==> config.mk <==
export PLATFORM = asap7
export DESIGN_NAME = tmr_mode_sequencer_flat
export DESIGN_NICKNAME = d
export VERILOG_FILES = /design/src/rtl/tmr_mode_sequencer_if.sv /design/src/rtl/tmr_mode_sequencer.sv /design/src/flat_wrapper.sv
export SDC_FILE = /design/constraint.sdc
export NUM_CORES = 1
export LEC_CHECK = 0
export BUFFER_PORTS_ARGS = -buffer_cell BUFx3_ASAP7_75t_R
export CORE_MARGIN = 1.5
export CORE_UTILIZATION = 40
export CORNER = BC
export CTS_CLUSTER_SIZE = 8
export DETAILED_ROUTE_END_ITERATION = 6
export PLACE_DENSITY = 0.59
export RECOVER_POWER = 100
export SLEW_MARGIN = 20
export SYNTH_ARGS = -nofsm -noshare
export SYNTH_HDL_FRONTEND = slang
export SYNTH_SLANG_ARGS = --single-unit
==> constraint.sdc <==
# times in ps, capacitances in fF
create_clock -name clk -period 230 [get_ports clk]
set_input_delay 46 -clock clk [delete_from_list [all_inputs] [get_ports clk]]
set_output_delay 46 -clock clk [all_outputs]
set_load 1 [all_outputs]
==> src/rtl/tmr_mode_sequencer_if.sv <==
// Sensor, fault and status bundle between the dynamic-TMR sequencer and its datapath.
// The master drives sensors and voter faults; the slave (sequencer) drives enables and status.
interface tmr_mode_sequencer_if #(
   parameter int CMD_L = 4
);
   logic             f1;
   logic             f2;
   logic             b1;
   logic             b2;
   logic [CMD_L-1:0] err_rate;
   logic [2:0]       fault;
   logic [2:0]       en;
   logic             state;
   logic [2:0]       isolated;
   logic             failsafe;
   logic             unc_err;
   logic [2:0]       fsm_o;

   modport master (
      output f1, f2, b1, b2, err_rate, fault,
      input  en, state, isolated, failsafe, unc_err, fsm_o
   );

   modport slave (
      input  f1, f2, b1, b2, err_rate, fault,
      output en, state, isolated, failsafe, unc_err, fsm_o
   );
endinterface

==> src/rtl/tmr_mode_sequencer.sv <==
// Sequences the PCC replicas between simplex and voted TMR operation, tracks per-replica
// voter faults, isolates replicas over budget and latches failsafe when redundancy is lost.
//
// state      | meaning
// -----------+-----------------------------------------------------------
// S_SIMPLEX  | primary replica only, voter passes primary
// S_WARM     | all healthy replicas run to build history, not yet voted
// S_TMR      | healthy replicas voted, fault accounting active
// S_COOL     | still voting, waiting for HOLD_CYC clear cycles
// S_FAILSAFE | at most one healthy replica left; exits only on rst
module tmr_mode_sequencer #(
   parameter int CMD_L     = 4,
   parameter int MAX_ERR   = 5,
   parameter int MAX_FAULT = 5,
   parameter int CNT_W     = 3,
   parameter int WARM_CYC  = 2,
   parameter int HOLD_CYC  = 4
) (
   input  logic                  clk,
   input  logic                  rst,
   tmr_mode_sequencer_if.slave   bus
);

   localparam int WC_W = $clog2(WARM_CYC + 1);
   localparam int HC_W = $clog2(HOLD_CYC + 1);
   localparam logic [CMD_L-1:0] ERR_LIM = CMD_L'(MAX_ERR);

   typedef enum logic [2:0] {
      S_SIMPLEX  = 3'd0,
      S_WARM     = 3'd1,
      S_TMR      = 3'd2,
      S_COOL     = 3'd3,
      S_FAILSAFE = 3'd4
   } state_t;

   state_t                  state_r, state_n;
   logic [WC_W-1:0]         warm_r, warm_n;
   logic [HC_W-1:0]         hold_r, hold_n;
   logic [2:0][CNT_W-1:0]   cnt_r, cnt_n;
   logic [2:0]              iso_r, iso_n;
   logic [2:0]              en_r, en_n;
   logic                    vote_r, vote_n;
   logic                    fs_r, fs_n;
   logic                    unc_r, unc_n;

   logic                    trig;
   logic [2:0]              fault_m;
   logic [1:0]              n_flt;
   logic [1:0]              n_iso;
   logic [2:0]              prim_n;

   always_ff @(posedge clk) begin
      if (rst) begin
         state_r <= S_SIMPLEX;
         warm_r  <= '0;
         hold_r  <= '0;
         cnt_r   <= '0;
         iso_r   <= 3'b000;
         en_r    <= 3'b001;
         vote_r  <= 1'b0;
         fs_r    <= 1'b0;
         unc_r   <= 1'b0;
      end else begin
         state_r <= state_n;
         warm_r  <= warm_n;
         hold_r  <= hold_n;
         cnt_r   <= cnt_n;
         iso_r   <= iso_n;
         en_r    <= en_n;
         vote_r  <= vote_n;
         fs_r    <= fs_n;
         unc_r   <= unc_n;
      end
   end

   always_comb begin
      state_n = state_r;
      warm_n  = warm_r;
      hold_n  = hold_r;
      cnt_n   = cnt_r;
      iso_n   = iso_r;
      unc_n   = 1'b0;
      prim_n  = 3'b000;
      en_n    = 3'b000;
      vote_n  = 1'b0;
      fs_n    = 1'b0;

      trig    = bus.f1 | bus.f2 | bus.b1 | bus.b2 | (bus.err_rate >= ERR_LIM);
      fault_m = bus.fault & ~iso_r;
      n_flt   = {1'b0, fault_m[0]} + {1'b0, fault_m[1]} + {1'b0, fault_m[2]};
      n_iso   = {1'b0, iso_r[0]} + {1'b0, iso_r[1]} + {1'b0, iso_r[2]};

      // Faults only mean something while the voter is actually comparing replicas.
      if (state_r == S_TMR || state_r == S_COOL) begin
         if (n_flt == 2'd1) begin
            for (int i = 0; i < 3; i++) begin
               if (fault_m[i] && cnt_r[i] != CNT_W'(MAX_FAULT)) begin
                  cnt_n[i] = cnt_r[i] + CNT_W'(1);
                  if (cnt_n[i] == CNT_W'(MAX_FAULT)) iso_n[i] = 1'b1;
               end
            end
         end else if (n_flt > 2'd1) begin
            unc_n = 1'b1;
         end
      end

      if (n_iso >= 2'd2) begin
         state_n = S_FAILSAFE;
      end else begin
         case (state_r)
            S_SIMPLEX: begin
               if (trig) begin
                  state_n = S_WARM;
                  warm_n  = '0;
               end
            end
            S_WARM: begin
               if (!trig) begin
                  state_n = S_SIMPLEX;
               end else begin
                  warm_n = warm_r + WC_W'(1);
                  if (warm_n >= WC_W'(WARM_CYC)) state_n = S_TMR;
               end
            end
            S_TMR: begin
               if (!trig) begin
                  state_n = S_COOL;
                  hold_n  = HC_W'(1);
               end
            end
            S_COOL: begin
               if (trig) begin
                  state_n = S_TMR;
               end else begin
                  hold_n = hold_r + HC_W'(1);
                  if (hold_n >= HC_W'(HOLD_CYC)) state_n = S_SIMPLEX;
               end
            end
            default: state_n = S_FAILSAFE;
         endcase
      end

      if (!iso_n[0])      prim_n = 3'b001;
      else if (!iso_n[1]) prim_n = 3'b010;
      else if (!iso_n[2]) prim_n = 3'b100;

      // Outputs follow the next state and the isolation set that takes effect on this edge.
      case (state_n)
         S_WARM:     en_n = ~iso_n;
         S_TMR,
         S_COOL: begin
            en_n   = ~iso_n;
            vote_n = 1'b1;
         end
         S_FAILSAFE: begin
            en_n = prim_n;
            fs_n = 1'b1;
         end
         default:    en_n = prim_n;
      endcase
   end

   assign bus.en       = en_r;
   assign bus.state    = vote_r;
   assign bus.isolated = iso_r;
   assign bus.failsafe = fs_r;
   assign bus.unc_err  = unc_r;
   assign bus.fsm_o    = state_r;

endmodule

==> src/flat_wrapper.sv <==
// flat-port wrapper written by rule: the top's interface ports become plain ports
module tmr_mode_sequencer_flat 
#(
   parameter int CMD_L     = 4,
   parameter int MAX_ERR   = 5,
   parameter int MAX_FAULT = 5,
   parameter int CNT_W     = 3,
   parameter int WARM_CYC  = 2,
   parameter int HOLD_CYC  = 4
)
  (clk, rst, bus_f1, bus_f2, bus_b1, bus_b2, bus_err_rate, bus_fault, bus_en, bus_state, bus_isolated, bus_failsafe, bus_unc_err, bus_fsm_o);
  tmr_mode_sequencer_if #(.CMD_L(CMD_L)) bus_i ();
  input  logic clk;
  input  logic rst;
  input wire logic [$bits(bus_i.f1)-1:0] bus_f1;
  input wire logic [$bits(bus_i.f2)-1:0] bus_f2;
  input wire logic [$bits(bus_i.b1)-1:0] bus_b1;
  input wire logic [$bits(bus_i.b2)-1:0] bus_b2;
  input wire logic [$bits(bus_i.err_rate)-1:0] bus_err_rate;
  input wire logic [$bits(bus_i.fault)-1:0] bus_fault;
  output wire logic [$bits(bus_i.en)-1:0] bus_en;
  output wire logic [$bits(bus_i.state)-1:0] bus_state;
  output wire logic [$bits(bus_i.isolated)-1:0] bus_isolated;
  output wire logic [$bits(bus_i.failsafe)-1:0] bus_failsafe;
  output wire logic [$bits(bus_i.unc_err)-1:0] bus_unc_err;
  output wire logic [$bits(bus_i.fsm_o)-1:0] bus_fsm_o;
  assign bus_i.f1 = bus_f1;
  assign bus_i.f2 = bus_f2;
  assign bus_i.b1 = bus_b1;
  assign bus_i.b2 = bus_b2;
  assign bus_i.err_rate = bus_err_rate;
  assign bus_i.fault = bus_fault;
  assign bus_en = bus_i.en;
  assign bus_state = bus_i.state;
  assign bus_isolated = bus_i.isolated;
  assign bus_failsafe = bus_i.failsafe;
  assign bus_unc_err = bus_i.unc_err;
  assign bus_fsm_o = bus_i.fsm_o;
  tmr_mode_sequencer #(.CMD_L(CMD_L), .MAX_ERR(MAX_ERR), .MAX_FAULT(MAX_FAULT), .CNT_W(CNT_W), .WARM_CYC(WARM_CYC), .HOLD_CYC(HOLD_CYC)) u_core (.clk(clk), .rst(rst), .bus(bus_i));
endmodule
Word-level counts from Yosys, hierarchy flattened --
Index checks and enable logic that the tools add are counted.
Operators by class: add/subtract/negate cells 9, $lt $le $gt $ge 5, eq/ne operators 18, muxes and demuxes 29, bitwise gates (word level) 9, reduce and logical (&&, ||, !) cells 15
Operator list (count):
- 3-bit two-way mux | 15
- 3-bit by 1-bit adder with 3-bit output (second input constant) | 4
- 3-bit by 2-bit equality test with 1-bit output (second input constant) | 4
- 3-bit equality test (second input constant) | 4
- 3-bit one-hot mux with 4 select lines | 1
- 1-bit two-way mux | 9
- 3-bit inequality test (second input constant) | 3
- 3-bit AND reduction | 3
- 4-bit AND reduction | 2
- 3-bit by 1-bit equality test with 1-bit output (second input constant) | 2
- 3-bit NOT | 2
- 3-bit one-hot mux with 2 select lines | 1
- 3-bit OR reduction | 2
- 1-bit by 1-bit adder with 2-bit output | 2
- 2-bit by 1-bit adder with 2-bit output | 2
- 2-bit >= comparator (second input constant) | 2
- 4-bit by 3-bit >= comparator with 1-bit output (second input constant) | 1
- 2-bit two-way mux | 2
- 2-bit by 1-bit inequality test with 1-bit output (second input constant) | 2
- 2-bit inequality test (second input constant) | 2
- 1-bit bitwise OR | 4
- 2-bit one-hot mux with 2 select lines | 1
- 2-bit nonzero test | 2
- 3-bit AND | 1
- 9 further kinds | 12
Word-level totals: register bits after elaboration 26, input bits 13, output and inout bits 12, logic and storage cells 96

Longest topological paths before layout --
Gate-level depths: netlist of the first run.
word-level depth 11, gate-level depth with buffers 7, depth with buffers taken out 5

Worst setup path after synthesis of the first run --
OpenSTA, ideal clock, no wires.
path type input -> register, start point input bus_b2, end point register u_core.hold_r[1], setup time 14.8 ps, data arrival time 178.8 ps, setup slack 36.4 ps, cell stages on the path 5, path buffers 0, path through OR5x1 OR2x2 OR3x2 OR5x1 AOI21x1
On the way: longest elaborated chain between the ends 4
RTL lines:
- from (decl) | line flat_wrapper.sv:18 | input wire logic [$bits(bus_i.b2)-1:0] bus_b2;
- 1-bit bitwise OR (*) (2 in series) | line tmr_mode_sequencer.sv:88 | trig = bus.f1 | bus.f2 | bus.b1 | bus.b2 | (bus.err_rate >= ERR_LIM);
- 2-bit inequality test (no source line)
- 4-bit AND reduction (no source line) (*)
- to (signal assigned) | line tmr_mode_sequencer.sv:66 | hold_r <= hold_n;
- to (decl) | line tmr_mode_sequencer.sv:38 | logic [HC_W-1:0] hold_r, hold_n;
Every way passes the cells marked *; elsewhere a longest branch is shown, timed or not. A chain may end at the register's enable or synchronous reset.

Worst setup path in the final report of the first run --
start point register u_core.iso_r[2] (netlist: u_core.bus.isolated[2]), end point register u_core.cnt_r[5] (netlist name)
On the way: longest elaborated chain between the ends 5
RTL lines:
- from (decl) | line tmr_mode_sequencer.sv:40 | logic [2:0] iso_r, iso_n;
- from (signal assigned) | line tmr_mode_sequencer.sv:68 | iso_r <= iso_n;
- 3-bit NOT | line tmr_mode_sequencer.sv:89 | fault_m = bus.fault & ~iso_r;
- 3-bit AND | line tmr_mode_sequencer.sv:89
- 2-bit by 1-bit adder with 2-bit output | line tmr_mode_sequencer.sv:90 | n_flt = {1'b0, fault_m[0]} + {1'b0, fault_m[1]} + {1'b0, fault_m[2]};
- 2-bit by 1-bit equality test with 1-bit output | line tmr_mode_sequencer.sv:95 | if (n_flt == 2'd1) begin
- 3-bit AND reduction (no source line)
- to (signal assigned) | line tmr_mode_sequencer.sv:67 | cnt_r <= cnt_n;
- to (decl) | line tmr_mode_sequencer.sv:39 | logic [2:0][CNT_W-1:0] cnt_r, cnt_n;
No other way between the ends.

==> impl_metrics.yaml, run 1 <==
yosys:
  seq_area_frac_synth_pct: 38.74
  synth_area_um2: 18.07
  syn_nets: 152
  ys_types: 32
  syn_avg_cell_area_um2: 0.1300
  yosysWarningCount: 1
  ys_ff_latch: 24
  synthCells: 139
sta:
  rsz0062_at_grt: "false"
  period_share_pct: 82.30
  fin_setup_tns_ps: 0
  setup_viol: 0
  max_slew_margin_pct: 86.95
  skew_ps: 3.134
  timing.final.crit_period_ps: 189.3
  fin_ws_ps: 40.72
  slew_viol_final: 0
  finalHoldViolations: 0
  worst_pin_slew_ps: 41.75
  max_freq_mhz: 5283
critical_path:
  r2r_setup_slack_ps: 41
  critPathKind: "reg -> reg"
  path_max_fanout: 6
  timing.rr.start: "u_core.bus.isolated[2]"
  r2r_end: "u_core.cnt_r[5]"
  cp.required_ps: 262
  rr_worst_depth: 5
  critPathLaunch: "u_core.bus.isolated[2]"
  worstSetupStartpointType: "register"
  arrival_ps: 221
  crit_path_end_kind: "register"
route:
  wl_um: 310
  m4_length_um: 11
  wl_m2_um: 132
  viasPerCell: 5.786
  drc: 0
  drtPass1Iterations: 2
  final_antenna_net_count: 0
  first_iter_violations: 13
  wl_per_cell_um: 1.476
  wl_m3_um: 139
  dr_total_vias: 1215
cells_and_area:
  areaGrowthSynthToFinish_pct: 17.83
  layout_commonest_cell: "DFFHQNx1"
  mostFrequentLayoutCells: "24 x DFFHQNx1, 21 x INVx1, 15 x BUFx3"
  final_cells: 210
  final_nets: 176
  final_core_util_pct: 49.06
  drive_gt1_share_pct: 41.36
  n_antenna_cell: 0
worst_hold_path:
  hold_start: "rst"
  hold_depth: 2
  holdCritPathClass: "in -> reg"
  min_to: "u_core.cnt_r[4]"
floorplanning:
  die_width_um: 9.720
  dieArea_um2: 94.48
  coreArea_um2: 43.39
  initial_core_util_pct: 41.63
  die_h_um: 9.720
  io_pins: 25
  rows: 24
clocking:
  postCtsSetupBuffers: 0
  cts_tree: "done"
  clock-root-buffer: "BUFx2"
  cts_buffers: 3
  clkTransAtPathRegs_ps: 29
  htree_levels: 1
  ctsHoldBuffers: 0
  ctsLongestPathBuffers: 2
  clock_latency_ps: 37
  clock-sinks: 24
  ctsResizeCount: 0
placement:
  dpl.hpwl_um: 247.4
  place.port_buffers: 24
  place_ws_ps: 23.08
  gp_congestion: 0.4810
  dp_cells: 206
pwr:
  powerDensity_nw_per_um2: 15440
  p_leak_uw: 0.01321
  power_uw: 328.8
  peakVddDrop_mv: 2.620
flow_run:
  cap_violations: 0
global_route:
  grt_first_pass_wirelength_um: 506
  overflow: 0
  grt_max_degree: 14
  grt_pass1_vias: 1172
  grt_use_total_pct: 3.993
run_status:
  status: "completed"
==> per-stage QoR <==
stage                     cell area, µm²  hold slack [ps]
final                              21.29            20.93
after global routing               21.29            19.76
after CTS                          21.51            20.99
after detailed placement           21.17            47.54
after global placement             21.17            46.37
after floorplan                    18.06            44.75
==> registers in the layout (all words and copies together), names as in the netlist <==
| register | flops |
|---|---|
| u_core.bus.isolated | 3 |
| u_core.cnt_r | 9 |
| u_core.bus.unc_err | 1 |
| u_core.bus.en | 3 |
| u_core.bus.failsafe | 1 |
| u_core.hold_r | 3 |
| u_core.warm_r | 2 |
| u_core.bus.state | 1 |
| u_core.bus.fsm_o | 1 |
==> Yosys cell counts (all sizes together) <==
| cell | count | area share (%) |
|---|---|---|
| DFFHQN | 24 | 39 |
| INV | 21 | 5.3 |
| AND2 | 11 | 5.3 |
| NAND2 | 10 | 4.8 |
| OA21 | 10 | 5.6 |
| OR3 | 8 | 4.0 |
| BUF | 7 | 3.1 |
| AND3 | 6 | 3.0 |
| NOR2 | 5 | 2.4 |
| OR5 | 5 | 3.2 |
| OR4 | 4 | 2.4 |
| XNOR2 | 4 | 3.6 |
| AND4 | 3 | 1.8 |
| AOI21 | 3 | 1.9 |
| NOR3 | 3 | 2.7 |
| AOI211 | 2 | 1.9 |
| MAJ | 2 | 1.5 |
| NAND3 | 2 | 1.8 |
| OA211 | 2 | 1.3 |
| OA31 | 2 | 2.4 |
| OAI21 | 2 | 1.3 |
| AO21 | 1 | 0.48 |
| OR2 | 1 | 0.48 |
| XOR2 | 1 | 0.89 |
==> metal layers <==
metal / global-route usage [%] / up-vias / part of all wire, %
M7: 0 / - / 0
M3: 7.690 / 46 / 45
M4: 1.174 / 22 / 3.5
M6: 0 / 0 / 0
M5: 2.560 / 0 / 8.1
M1: - / 512 / -
M2: 8.058 / 635 / 43
==> power by group <==
group          internal [µW]  total (µW)  switching [µW]
Sequential               173         181            7.86
Combinational           40.3        70.4            30.1
Clock                   28.3        77.6            49.3
Total                    241         329            87.3
==> kinds of logic after synthesis <==
group / share of synthesized area (%)
compound gates: 15.01
xor+xnor: 4.439
fa+ha+maj: 1.453
buf+inv: 8.475
flops: 38.74
simple gates: 31.88
==> area by class of cell <==
type | instances | area, µm²
timing repair buffer | 26 | 2.114
clock buffer | 4 | 0.3353
multi-input combinational | 87 | 9.521
fill | 231 | 22.10
sequential | 24 | 6.998
tap | 48 | 1.400
inverter | 21 | 0.9185
==> critical path: stages, from the launching register on <==
cell,delay [ps]
DFFHQNx1,53
AND2x2,23
OR5x1,47
OR3x1,26
XNOR2x2,21
AND2x2,14
==> how the worst max path moves through the flow <==
| stage | end | slack [ps] | depth (start not counted) |
|---|---|---|---|
| final | u_core.cnt_r[5] | 41 | 5 |
| after global routing | u_core.cnt_r[2] | 36 | 5 |
| after CTS | u_core.cnt_r[5] | 41 | 5 |
| after detailed placement | u_core.hold_r[1] | 23 | 6 |
| after global placement | u_core.hold_r[1] | 24 | 6 |
| after floorplan | u_core.hold_r[1] | 36 | 5 |
Note: power is estimated with default switching activity, not from simulation.
==> run 2, diff against run 1 <==
--- a/config.mk
+++ b/config.mk
@@ -5,13 +5,14 @@
 export SDC_FILE = /design/constraint.sdc
 export NUM_CORES = 1
 export LEC_CHECK = 0
+export ABC_AREA = 1
 export BUFFER_PORTS_ARGS = -buffer_cell BUFx3_ASAP7_75t_R
 export CORE_MARGIN = 1.5
 export CORE_UTILIZATION = 40
 export CORNER = BC
 export CTS_CLUSTER_SIZE = 8
 export DETAILED_ROUTE_END_ITERATION = 6
-export PLACE_DENSITY = 0.59
+export PLACE_DENSITY = 0.58
 export RECOVER_POWER = 100
 export SLEW_MARGIN = 20
 export SYNTH_ARGS = -nofsm -noshare
==> constraint.sdc (replaced) <==
# times in ps, capacitances in fF
create_clock -name clk -period 185 [get_ports clk]
set_input_delay 37 -clock clk [delete_from_list [all_inputs] [get_ports clk]]
set_output_delay 37 -clock clk [all_outputs]
set_load 1 [all_outputs]
==> run 2 against run 1 <==
Global-route usage increased by 0.43 points; first-iteration DRC count decreased by 38%; wire length increased by 24%; clock skew increased by 0.49 ps; maximum frequency increased by 4.8%; sequential power increased by 25%; via count increased by 23%; count of clock-buffer cells in the layout unchanged; worst setup slack got worse by 36 ps; flip-flop and latch count unchanged; critical endpoint unchanged.
==> impl_metrics.yaml, run 2 <==
run_status:
  status: "completed"
critical_path:
  crit_chain: "NAND2x2 -> NAND2x2 -> NOR2x1 -> NOR2x1 -> INVx2 -> NAND2x2 -> AO21x1 -> AOI21x1"
  path_max_fanout: 5
  crit_slowest_cell: "DFFHQNx2"
  cp_common_cell: "NAND2x2"
  arrival_ps: 207
  crit_path_end_kind: "register"
  critPathKind: "reg -> reg"
  cpPeakStageDelay_ps: 58
  cp.required_ps: 211
  worstSetupStartpointType: "register"
clocking:
  ctsHoldBuffers: 0
  cts_tree: "done"
  clock-root-buffer: "BUFx2"
  ctsLongestPathBuffers: 2
  htree_levels: 1
  cts_buffers: 3
  clock_latency_ps: 37
  clkTransAtPathRegs_ps: 32
  clock-sinks: 24
sta:
  skew_ps: 3.624
  fin_ws_ps: 4.466
  timing.final.crit_period_ps: 180.5
  period_share_pct: 97.59
  finalHoldViolations: 0
  worst_pin_slew_ps: 79.53
  setup_viol: 0
  hold_ws_ps: 28.59
  rsz0062_at_grt: "true"
  max_freq_mhz: 5539
  slew_viol_final: 0
  max_slew_margin_pct: 75.15
placement:
  place.port_buffers: 24
  place_ws_ps: 0.7834
  gp_congestion: 0.5180
  dpl.hpwl_um: 314
yosys:
  seq_area_frac_synth_pct: 31.70
  syn_avg_cell_area_um2: 0.1220
  ys_ff_latch: 24
  synth_area_leaders: "DFFHQNx1 32%, NAND2x1 8.3%, OAI21x1 6.9%, NOR2x1 6.7%, AOI21x1 5.8%"
  syn_nets: 194
  synth_most_common_cell: "DFFHQNx1"
  yosys.area.top_type: "DFFHQNx1"
  ys_async_sr_fraction_pct: 0
  synthCells: 181
  synthTopCellsByCount: "24 x DFFHQNx1, 22 x INVx1, 21 x NAND2x1"
  yosysWarningCount: 1
  synth_flop_cell: "DFFHQNx1"
  synth_top_cell_area_share_pct: 31.70
  ys_types: 28
  synth_area_um2: 22.07
route:
  first_iter_violations: 8
  drc: 0
  viasPerCell: 5.563
  drtPass1Iterations: 2
  wl_um: 384
  final_antenna_net_count: 0
  wl_per_cell_um: 1.433
  dr_total_vias: 1491
cells_and_area:
  largest_reg_flops: 9
  areaGrowthSynthToFinish_pct: 20.67
  layout_commonest_cell: "BUFx3"
  largest-register: "u_core.cnt_r"
  drive_gt1_share_pct: 41.12
  mostFrequentLayoutCells: "31 x BUFx3, 22 x INVx1, 22 x DFFHQNx1"
  final_nets: 228
  n_antenna_cell: 0
  final_core_util_pct: 49.39
floorplanning:
  die_h_um: 10.43
  io_pins: 25
  dieArea_um2: 108.7
  die_width_um: 10.43
  initial_core_util_pct: 40.93
  coreArea_um2: 53.93
  rows: 27
global_route:
  grt_pass1_vias: 1504
  grt_max_degree: 14
  grt_use_total_pct: 4.423
  grt_first_pass_wirelength_um: 630
  overflow: 0
flow_run:
  cap_violations: 0
pwr:
  p_leak_uw: 0.01762
  peakVddDrop_mv: 3.642
  powerDensity_nw_per_um2: 18120
worst_hold_path:
  holdCritPathClass: "in -> reg"
==> run 2: cell types whose count changed after synthesis, sizes merged, moves of 6 or more <==
cell   delta
OR3       -6
NOR2     +17
OAI21    +11
AO21      +7
INV      +12
AOI21     +8
NAND2    +18
==> run 2: cell type report <==
class,instances,area (µm²)
Fill cell,295,27.29
Multi-Input combinational cell,118,12.95
Sequential cell,24,7.028
Timing Repair Buffer,35,3.003
Inverter,33,1.750
Tap cell,54,1.575
Clock buffer,4,0.3353
==> run 2: final timing paths <==
path	startpoint	to	slack, ps	depth (start not counted)
hold reg to reg	u_core.warm_r[1]	u_core.warm_r[1]	48	2
setup / recovery	u_core.bus.isolated[0]	u_core.cnt_r[5]	4	8
hold / removal	bus_fault[1]	u_core.bus.unc_err	29	4
setup reg to reg	u_core.bus.isolated[0]	u_core.cnt_r[5]	4	8
==> run 2: per-stage QoR <==
| stage | total power [µW] | area [µm²] | TNS [ps] | cells |
|---|---|---|---|---|
| floorplan | 356.0 | 22.07 | 0 | 181 |
| global placement | 388.7 | 25.81 | 0 | 260 |
| detailed placement | 390.8 | 25.81 | 0 | 260 |
| CTS | 483.5 | 26.17 | 0 | 264 |
| global route | 497.1 | 26.64 | -5.342 | 268 |
| finish | 482.6 | 26.64 | 0 | 268 |
==> run 2: power by group <==
group          total [µW]  switching [µW]  internal [µW]
sequential            227            10.3            217
combinational         158            91.1           66.9
clock                97.5            62.3           35.2
total                 483             164            319
==> run 2: cell families after synthesis <==
family	share of synthesized area (%)
compound gates	19.68
flops	31.70
buf+inv	10.44
simple gates	35.27
xor+xnor	2.906
==> run 2: critical path: cells and delay by family, from the launching register on <==
family / cells / cell delay, ps
DFF: 1 / 58
AOI/OAI and AO/OA: 2 / 27
buffers and inverters: 1 / 11
and+or+nand+nor: 5 / 72
==> run 2: what timing repair did <==
item                                   in CTS  in global routing
endpoints found under the hold margin       0                  0
gates cloned                                0                  0
setup endpoints to repair                   2                  9
setup buffers                               0                  4
pin swaps                                   0                  7
resized for setup                           2                  3
==> run 2: metal layers <==
metal	vias up	wire length (µm)	track usage, %
M1	629	-	-
M5	0	5	0.8362
M6	0	0	0
M2	807	151	8.439
M7	-	0	0
M4	6	30	2.425
M3	49	197	9.608
